## config.mk

```make
export PLATFORM = asap7
export DESIGN_NAME = key_filter_bank_flat
export DESIGN_NICKNAME = d
export VERILOG_FILES = /design/src/rtl/key_filter_bank_pkg.sv /design/src/rtl/key_filter_bank_if.sv /design/src/rtl/key_filter_bank_ch.sv /design/src/rtl/key_filter_bank.sv /design/src/flat_wrapper.sv
export SDC_FILE = /design/constraint.sdc
export NUM_CORES = 1
export LEC_CHECK = 0
export ABC_AREA = 1
export BUFFER_PORTS_ARGS = -buffer_cell BUFx3_ASAP7_75t_R
export CAP_MARGIN = 30
export CORE_AREA = 1.2 1.2 13.9 14.1
export CORNER = BC
export DETAILED_ROUTE_END_ITERATION = 12
export DIE_AREA = 0 0 15.1 15.3
export PLACE_DENSITY = 0.79
export SYNTH_ARGS = -nofsm -noshare
export SYNTH_HDL_FRONTEND = slang
export SYNTH_SLANG_ARGS = --single-unit
```

## constraint.sdc

```tcl
# times in ps, capacitances in fF
create_clock -name clk -period 570 [get_ports clk]
set_input_delay 85.5 -clock clk [delete_from_list [all_inputs] [get_ports clk]]
set_output_delay 85.5 -clock clk [all_outputs]
set_load 1 [all_outputs]
```

## src/rtl/key_filter_bank_pkg.sv

```systemverilog
// Shared types and constants for the key debounce bank.
package key_filter_pkg;

  typedef enum logic [1:0] {
    IDLE       = 2'd0,
    PRESS_FILT = 2'd1,
    DOWN       = 2'd2,
    REL_FILT   = 2'd3
  } key_fsm_e;

  // 20 ms of stable level at 50 MHz
  localparam int DEFAULT_CNT_MAX = 1_000_000;

  // Key positions as consumed by the LED control stage
  localparam int KEY_ADD = 0;
  localparam int KEY_SUB = 1;
  localparam int KEY_SHL = 2;
  localparam int KEY_SHR = 3;

endpackage

```

## src/rtl/key_filter_bank_if.sv

```systemverilog
// Key bundle: raw active-low pads in, debounced pulses and levels out.
interface key_filter_bank_if #(
  parameter int NUM_KEYS = 4
);
  logic [NUM_KEYS-1:0] key_in_n;
  logic [NUM_KEYS-1:0] key_press;
  logic [NUM_KEYS-1:0] key_release;
  logic [NUM_KEYS-1:0] key_state;

  modport master (
    output key_in_n,
    input  key_press,
    input  key_release,
    input  key_state
  );

  modport slave (
    input  key_in_n,
    output key_press,
    output key_release,
    output key_state
  );
endinterface

```

## src/rtl/key_filter_bank_ch.sv

```systemverilog
// One debounce channel: 2-flop synchronizer, stability counter and
// press/release FSM with registered outputs.
module key_filter_ch
  import key_filter_pkg::*;
#(
  parameter int CNT_MAX = DEFAULT_CNT_MAX
) (
  input  logic clk,
  input  logic reset,
  input  logic key_in_n,
  output logic key_press,
  output logic key_release,
  output logic key_state
);

  localparam int CW = (CNT_MAX > 1) ? $clog2(CNT_MAX) : 1;
  localparam logic [CW-1:0] CNT_LAST = CW'(CNT_MAX - 1);

  logic [1:0]    sync_q;
  logic          key_s;
  key_fsm_e      state_q, state_d;
  logic [CW-1:0] cnt_q, cnt_d;
  logic          press_q, press_d;
  logic          release_q, release_d;
  logic          level_q, level_d;

  assign key_s = sync_q[1];

  always_ff @(posedge clk) begin
    if (reset) begin
      // Synchronizer idles at the released pad level
      sync_q    <= 2'b11;
      state_q   <= IDLE;
      cnt_q     <= '0;
      press_q   <= 1'b0;
      release_q <= 1'b0;
      level_q   <= 1'b0;
    end else begin
      sync_q    <= {sync_q[0], key_in_n};
      state_q   <= state_d;
      cnt_q     <= cnt_d;
      press_q   <= press_d;
      release_q <= release_d;
      level_q   <= level_d;
    end
  end

  always_comb begin
    state_d   = state_q;
    cnt_d     = cnt_q;
    press_d   = 1'b0;
    release_d = 1'b0;
    level_d   = level_q;
    unique case (state_q)
      IDLE: begin
        if (!key_s) begin
          state_d = PRESS_FILT;
          cnt_d   = '0;
        end
      end
      PRESS_FILT: begin
        if (key_s) begin
          state_d = IDLE;
          cnt_d   = '0;
        end else if (cnt_q == CNT_LAST) begin
          state_d = DOWN;
          press_d = 1'b1;
          level_d = 1'b1;
        end else begin
          cnt_d = cnt_q + CW'(1);
        end
      end
      DOWN: begin
        if (key_s) begin
          state_d = REL_FILT;
          cnt_d   = '0;
        end
      end
      REL_FILT: begin
        if (!key_s) begin
          state_d = DOWN;
          cnt_d   = '0;
        end else if (cnt_q == CNT_LAST) begin
          state_d   = IDLE;
          release_d = 1'b1;
          level_d   = 1'b0;
        end else begin
          cnt_d = cnt_q + CW'(1);
        end
      end
      default: state_d = IDLE;
    endcase
  end

  assign key_press   = press_q;
  assign key_release = release_q;
  assign key_state   = level_q;

endmodule

```

## src/rtl/key_filter_bank.sv

```systemverilog
// Bank of independent key debounce channels sharing one clock.
module key_filter_bank
  import key_filter_pkg::*;
#(
  parameter int NUM_KEYS = 4,
  parameter int CNT_MAX  = DEFAULT_CNT_MAX
) (
  input  logic            clk,
  input  logic            reset,
  key_filter_bank_if.slave bus
);

  generate
    for (genvar gi = 0; gi < NUM_KEYS; gi++) begin : g_ch
      key_filter_ch #(
        .CNT_MAX(CNT_MAX)
      ) u_ch (
        .clk        (clk),
        .reset      (reset),
        .key_in_n   (bus.key_in_n[gi]),
        .key_press  (bus.key_press[gi]),
        .key_release(bus.key_release[gi]),
        .key_state  (bus.key_state[gi])
      );
    end
  endgenerate

endmodule

```

## src/flat_wrapper.sv

```systemverilog
// flat-port wrapper written by rule: the top's interface ports become plain ports
module key_filter_bank_flat import key_filter_pkg::*;
#(
  parameter int NUM_KEYS = 4,
  parameter int CNT_MAX  = DEFAULT_CNT_MAX
)
  (clk, reset, bus_key_in_n, bus_key_press, bus_key_release, bus_key_state);
  key_filter_bank_if #(.NUM_KEYS(NUM_KEYS)) bus_i ();
  input  logic clk;
  input  logic reset;
  input wire logic [$bits(bus_i.key_in_n)-1:0] bus_key_in_n;
  output wire logic [$bits(bus_i.key_press)-1:0] bus_key_press;
  output wire logic [$bits(bus_i.key_release)-1:0] bus_key_release;
  output wire logic [$bits(bus_i.key_state)-1:0] bus_key_state;
  assign bus_i.key_in_n = bus_key_in_n;
  assign bus_key_press = bus_i.key_press;
  assign bus_key_release = bus_i.key_release;
  assign bus_key_state = bus_i.key_state;
  key_filter_bank #(.NUM_KEYS(NUM_KEYS), .CNT_MAX(CNT_MAX)) u_core (.clk(clk), .reset(reset), .bus(bus_i));
endmodule
```

* Word-level counts from Yosys, hierarchy flattened
Index checks and enable logic that the tools add are counted.
** Word-level totals
- Input port bits :: 6
- Flip-flop bits (word level) :: 108
- Output and inout port bits :: 12
- Word-level logic and storage cells :: 192
** Cells by class
- Multiplexer cells :: 76
- Eq/ne operators :: 48
- Bitwise gates (word level) :: 12
- $add $sub $neg :: 4
- Reduce and logical (&&, ||, !) cells :: 28
** Operators with widths (number)
- $mux W20 :: 20
- $pmux W20 S4 :: 4
- $add A20 B1 Y20 const B :: 4
- $eq A20 B20 Y1 const B :: 4
- $mux W2 :: 24
- $ne A2 B2 Y1 const B :: 24
- $pmux W2 S4 :: 4
- $ne A3 B3 Y1 const B :: 8
- $reduce_or A3 Y1 :: 8
- $mux W1 :: 20
- $reduce_and A5 Y1 :: 4
- $eq A2 B2 Y1 const B :: 8
- $reduce_and A4 Y1 :: 4
- $not A1 Y1 :: 12
- $eq A2 B1 Y1 const B :: 4
- $logic_not A2 Y1 :: 4
- $pmux W1 S2 :: 4
- $reduce_and A2 Y1 :: 4
- $reduce_bool A2 Y1 :: 4

* Depth between registers and ports, before layout
Gate-level depths: netlist (run 1).
- Depth in word-level cells :: 4
- Depth in mapped cells :: 10
- Gate-level depth less buffers :: 9

* By module
A second synthesis (run 1) with hierarchy kept.
** Second synthesis, totals
- Cell total of the unflattened synthesis :: 753
- Area, all modules :: 95.368 um2
** Modules (own cells, without submodules)
- key_filter_ch at u_core.g_ch[1].u_ch ... :: instances 2, cells each 181, seq. area each 7.873 um2, area an instance 23.474 um2
- key_filter_ch at u_core.g_ch[3].u_ch :: instances 1, cells each 200, seq. area each 7.873 um2, area an instance 24.844 um2
- key_filter_ch at u_core.g_ch[0].u_ch :: instances 1, cells each 191, seq. area each 7.873 um2, area an instance 23.576 um2

* Worst setup path after synthesis (run 1)
No wires, ideal clock.
- Kind :: input -> register
- Start point :: in reset
- End point :: reg u_core.g_ch[3].u_ch.cnt_q[7]
- Stages :: 7
- Buffers on the path :: 2
- Setup slack :: 360.1 ps
- Arrival :: 194.6 ps
- Data required time :: 554.7 ps
- Setup time :: 15.3 ps
- Cell sequence :: BUFx2 -> INVx2 -> OA21x2 -> BUFx3 -> INVx3 -> AO21x1 -> NOR2x1
** RTL lines
- from (decl) :: line flat_wrapper.sv:10 : input logic reset;
- to (signal assigned) :: line key_filter_bank_ch.sv:41 : cnt_q <= cnt_d;
- to (decl) :: line key_filter_bank_ch.sv:22 : logic [CW-1:0] cnt_q, cnt_d;

==> results of run 1 <==
-- layout make-up --
| class | count | area (um2) |
|---|---|---|
| multi-input cells | 541 | 55.4 |
| well taps | 94 | 2.74 |
| flip-flops and latches | 108 | 31.5 |
| fillers | 846 | 61.2 |
| inverters | 124 | 5.70 |
| clock inverters | 3 | 0.248 |
| repair buffers | 17 | 1.49 |
| clock buffers | 13 | 2.06 |
-- worst max-delay path: cells and delay by family --
family | cells | cell delay (ps)
and+or+nand+nor | 1 | 52
AOI/OAI and AO/OA | 1 | 30
buffers and inverters | 3 | 147
-- kinds of logic after synthesis --
kind of cell | synth area share [%]
buf+inv | 8.53
flops | 33.1
simple gates | 37.5
xor+xnor | 1.52
compound gates | 19.3
-- power by group --
group          internal [mW]  total, mW  leakage, nW  switching, mW
sequential             0.284      0.286         17.6        0.00158
clock                  0.100      0.199         2.01         0.0993
combinational        0.00785     0.0275         39.9         0.0196
total                  0.392      0.513         59.5          0.120
-- layer usage --
metal  vias up  GRT usage, %  routed length (um)
M7           -             0                   0
M6           0             0                   0
M5           0          1.93                  20
M4          21          1.47                  96
M3         228          17.7                 788
M2        3391          18.5                 609
M1        2579             -                   -
-- per-stage QoR --
step | hold slack [ps] | cell area [um2] | utilization, %
finish | 29.6 | 99.2 | 61.8
global route | 31.6 | 99.2 | 61.8
CTS | 30.1 | 99.2 | 61.8
detailed placement | 30.8 | 96.9 | 60.4
global placement | 30.4 | 96.9 | 60.4
floorplan | 30.4 | 95.0 | -
-- flip-flops by register name (all words and copies together), names as in the netlist --
name and flops:
u_core.g_ch.u_ch.cnt_q 80, u_core.g_ch.u_ch.state_q 8, u_core.g_ch.u_ch.sync_q 8, u_core.g_ch.u_ch.key_press 4, u_core.g_ch.u_ch.key_release 4, u_core.g_ch.u_ch.key_state 4
-- final timing paths --
path | end | slack [ps]
hold reg to reg | u_core.g_ch[0].u_ch.sync_q[1] | 30
setup / recovery | u_core.g_ch[1].u_ch.cnt_q[10] | 282
setup reg to reg | u_core.g_ch[1].u_ch.cnt_q[10] | 342
hold / removal | u_core.g_ch[0].u_ch.sync_q[1] | 30
-- layout by cell type, fill, tap and decap left out, types with 7 or more instances in the layout --
cell	n
NAND2x1	88
XOR2x2	9
OA21x2	24
AO21x1	38
INVx1	113
BUFx4	9
OR2x2	8
OR4x1	10
BUFx3	17
AOI21x1	52
AND4x1	23
INVx2	7
OAI21x1	42
AND2x2	34
NAND2x2	8
NAND3x1	20
DFFHQNx1	108
AND3x1	40
NOR2x1	114
==> impl_metrics.toml, run 1 <==
[floorplan]
fp.dieW_um = 15.1
dieArea_um2 = 231
row_count = 47
fp.dieH_um = 15.3
io_pins = 18
start_util_pct = 59.3
core_area_um2 = 160

[clock_tree]
ctsHoldBuffers = 0
cts_made_buffers = 9
path_clk_slew_ps = 22
root_buffer = "BUFx4"
postCtsSetupBuffers = 0
cts_num_sinks = 108
cts_tree = "built"
clockBufferDepth = 2
clk_latency_ps = 51
cts_resized = 0
htreeDepth = 3

[placed_design]
dp_hpwl_um = 1140
gp_congestion = 0.520
io_buffers = 17
place_worst_setup_slack_ps = 228
dpl.cell_count = 884

[route]
wl_per_cell_um = 1.68
drtIter0Drc = 98
wirelength_um = 1520
drtAntennaViolNets = 0
avgViaCountPerCell = 6.91
drt_pre_antenna_iters = 4
vias = 6219
drc = 0

[yosys]
synth_seq_cells = 108
synthMostInstantiatedCell = "NOR2x1"
yosys.area.top_type = "DFFHQNx1"
async_flop_share_pct = 0
synth_top_area_share_pct = 33.1
synthTopCellsByArea = "DFFHQNx1 (33%), NOR2x1 (10%), NAND2x1 (8.1%), AOI21x1 (6.4%), INVx1 (5.2%)"
synthTopCellsByCount = "NOR2x1 (114), INVx1 (113), DFFHQNx1 (108), NAND2x1 (88), AOI21x1 (52)"
ys_warn_count = 1
syn_nets = 810
syn_inst = 804
ys.flop_type = "DFFHQNx1"
yosys.cell_types.count = 37
ys_seq_area_share_pct = 33.1
netlist_area_um2 = 95.0
syn_avg_cell_area_um2 = 0.118

[hold_path]
whs_path_depth = 1
hold_class = "reg2reg"
min_from = "u_core.g_ch[0].u_ch.sync_q[0]"

[setup_path]
critPathArrivalTime_ps = 338
cp_max_fo = 43
reg2reg_from = "u_core.g_ch[1].u_ch.state_q[1]"
max_stage_delay_ps = 90
worst-setup-path-type = "in2reg"
critPathCaptureType = "register"
crit_chain = "BUFx3, INVx2, NAND2x1, INVx2, OA211x2"
cp-start-kind = "input port"
crit_start = "reset"
worstPathRequired_ps = 620
slowest_stage = "INVx2"
ff2ff_path_depth = 7
crit_top_cell = "INVx2"

[layout]
fin_nets = 807
instances_no_fill = 900
n_antenna_cell = 0
area_delta_synth_final_pct = 4.34
drive_gt1_share_pct = 17.6

[run_status]
status = "finished, final reports clean"

[global_routing]
track_usage_pct = 8.23
grt_pass1_wl_um = 2570
overflow = 0
grt_pass1_vias = 5917
grt_max_degree = 44

[timing]
finalClockSkew_ps = 4.02
final_hold_viol_count = 0
rsz0062_at_grt = "no"
finalSetupTns_ps = 0
maxSlewViolCount = 0
post-route-period-util_pct = 50.6
max_freq_mhz = 3470
slew_headroom_pct = 48.5
setup_slack_ps = 282
post-route-min-period_ps = 288
setup_viol = 0
worst_pin_slew_ps = 165

[pwr]
p_leak_nw = 59.5
ir_worst_vdd_v = 0.00219
p_total_uw = 513
p_per_area_nw_per_um2 = 5170

[flow_run]
cap_violations = 0
Power figures use the tool's default switching activity.
==> run 2: changes to the inputs <==
--- a/config.mk
+++ b/config.mk
@@ -8,11 +8,11 @@
 export ABC_AREA = 1
 export BUFFER_PORTS_ARGS = -buffer_cell BUFx3_ASAP7_75t_R
 export CAP_MARGIN = 30
-export CORE_AREA = 1.2 1.2 13.9 14.1
+export CORE_AREA = 1.2 1.2 14.3 14.5
 export CORNER = BC
 export DETAILED_ROUTE_END_ITERATION = 12
-export DIE_AREA = 0 0 15.1 15.3
-export PLACE_DENSITY = 0.79
+export DIE_AREA = 0 0 15.5 15.7
+export PLACE_DENSITY = 0.78
 export SYNTH_ARGS = -nofsm -noshare
 export SYNTH_HDL_FRONTEND = slang
 export SYNTH_SLANG_ARGS = --single-unit
==> constraint.sdc (replaced) <==
# times in ps, capacitances in fF
create_clock -name clk -period 250 [get_ports clk]
set_input_delay 37.5 -clock clk [delete_from_list [all_inputs] [get_ports clk]]
set_output_delay 37.5 -clock clk [all_outputs]
set_load 1 [all_outputs]
==> run 2 against run 1 <==
  * Sequential share of layout area down 0.37 points
  * Critical endpoint is now u_core.g_ch[1].u_ch.cnt_q[7]
  * Power up 130%
  * Sequential cell count unchanged
  * Largest power group unchanged
  * Register-to-register slack worse by 300 ps
  * Clock power up 140%
  * First-iteration DRC count up 50%
==> impl_metrics.toml, run 2 (synthesized netlist as in run 1, its figures left out) <==
[timing]
worst_pin_slew_ps = 128
post-route-min-period_ps = 211
final_hold_viol_count = 0
finalSetupTns_ps = 0
rsz0062_at_grt = "no"
slew_headroom_pct = 59.9
setup_viol = 0
post-route-period-util_pct = 84.5
maxSlewViolCount = 0
finalClockSkew_ps = 4.15
max_freq_mhz = 4730

[setup_path]
crit_end = "u_core.g_ch[1].u_ch.cnt_q[7]"
ff2ff_path_depth = 8
critPathCaptureType = "register"
reg2reg_from = "u_core.g_ch[1].u_ch.state_q[1]"
ff2ff_setup_slack_ps = 39
crit_start = "u_core.g_ch[1].u_ch.state_q[1]"
cp_max_fo = 8
critPathArrivalTime_ps = 253
regToRegEndpoint = "u_core.g_ch[1].u_ch.cnt_q[7]"
worstPathRequired_ps = 292
worst-setup-path-type = "reg2reg"
cp-start-kind = "register"

[layout]
layout_common_cells = "NOR2x1 (114), INVx1 (113), DFFHQNx1 (108), NAND2x1 (88), AOI21x1 (52)"
top_register = "u_core.g_ch.u_ch.cnt_q"
instances_no_fill = 911
n_antenna_cell = 0
fin_nets = 816
final_common_cell = "NOR2x1"
largest_reg_flops = 80
drive_gt1_share_pct = 18.5
reg_top3 = "u_core.g_ch.u_ch.cnt_q x80, u_core.g_ch.u_ch.state_q x8, u_core.g_ch.u_ch.sync_q x8"
area_delta_synth_final_pct = 5.57

[clock_tree]
root_buffer = "BUFx4"
cts_resized = 0
clk_latency_ps = 51
cts_num_sinks = 108
path_clk_slew_ps = 25
ctsHoldBuffers = 4
htreeDepth = 3
postCtsSetupBuffers = 0
clockBufferDepth = 2
cts_tree = "built"
cts_made_buffers = 9

[global_routing]
grt_pass1_vias = 6009
grt_pass1_wl_um = 2680
overflow = 0
track_usage_pct = 8.06
grt_max_degree = 35
grtUsagem2_pct = 18.8
grt.busiest_layer = "M2"
globalRoutem3Util_pct = 16.8
grt_util_m4_pct = 1.39

[pwr]
p_leak_nw = 60.2
switching_share_pct = 24.0
clkPwrFrac_pct = 40.0
p_total_mw = 1.20
p_comb_share_pct = 5.5
seqPwrFrac_pct = 54.5
p_per_area_nw_per_um2 = 11900
p_int_uw = 909
p_sw_uw = 288
ir_worst_vdd_v = 0.00398

[run_status]
status = "finished, final reports clean"

[floorplan]
start_util_pct = 56.3
fp.dieH_um = 15.7
core_area_um2 = 169
dieArea_um2 = 243
row_count = 48
fp.dieW_um = 15.5
io_pins = 18

[hold_path]
min_from = "bus_key_in_n[2]"
hold_class = "in2reg"

[placed_design]
dpl.cell_count = 891
gp_congestion = 0.509
dp_hpwl_um = 1200
io_buffers = 17

[route]
wl_m4_um = 82
avgViaCountPerCell = 6.94
wl_per_cell_um = 1.71
drtIter0Drc = 147
m2Wirelength_um = 653
drt_pre_antenna_iters = 2
drc = 0
vias = 6318
wirelength_um = 1560
route.m3.wl_um = 800
drtAntennaViolNets = 0

[flow_run]
cap_violations = 0
-- run 2: cell types whose count changed in the layout (fill, tap and decap cells not counted), moves of 2 or more --
cell    delta
BUFx12     -2
BUFx2      +4
BUFx3      +5
INVx3      -2
-- run 2: worst min-delay path by stage --
stage	end	slack (ps)	depth (start not counted)
finish	u_core.g_ch[2].u_ch.sync_q[0]	9	3
global route	u_core.g_ch[2].u_ch.sync_q[0]	7	3
CTS	u_core.g_ch[2].u_ch.sync_q[0]	8	3
detailed placement	u_core.g_ch[2].u_ch.sync_q[1]	32	1
global placement	u_core.g_ch[2].u_ch.sync_q[1]	32	1
floorplan	u_core.g_ch[0].u_ch.sync_q[1]	30	1
-- run 2: through the flow --
stage / setup WS, ps / hold WS, ps / util, % / area (um2)
floorplan: 57.2 / 30.4 / - / 95.0
global placement: 43.8 / 31.8 / 57.7 / 97.4
detailed placement: 38.2 / 31.7 / 57.7 / 97.4
CTS: 41.5 / 7.99 / 59.5 / 100
global route: 30.5 / 6.52 / 59.5 / 100
finish: 38.6 / 9.16 / 59.5 / 100
-- run 2: metal layers --
metal	vias up	share of wire, %
M2	3480	42
M5	0	1.4
M3	222	51
M1	2597	-
M6	0	0
M4	19	5.3
M7	-	0
-- run 2: final cells by class --
class,count,area (um2)
tap,96,2.80
timing repair buffer,26,2.22
clock buffer,13,2.14
clock inverter,3,0.539
sequential,108,31.5
multi-input combinational,541,55.4
fill,856,68.3
inverter,124,5.70
-- run 2: power by group through the flow --
stage	registers [mW]	logic (mW)	clock network [mW]
finish	0.652	0.0658	0.479
global route	0.653	0.0687	0.499
CTS	0.652	0.0660	0.483
detailed placement	0.679	0.0644	0
global placement	0.679	0.0638	0
floorplan	0.678	0.0581	0
-- run 2: worst max-delay path: stages (launching register included) --
cell,delay (ps)
DFFHQNx1,50
AND2x2,23
NOR2x1,13
NAND2x1,28
NAND2x1,27
NAND2x1,20
INVx2,16
NAND2x1,12
NOR2x1,9
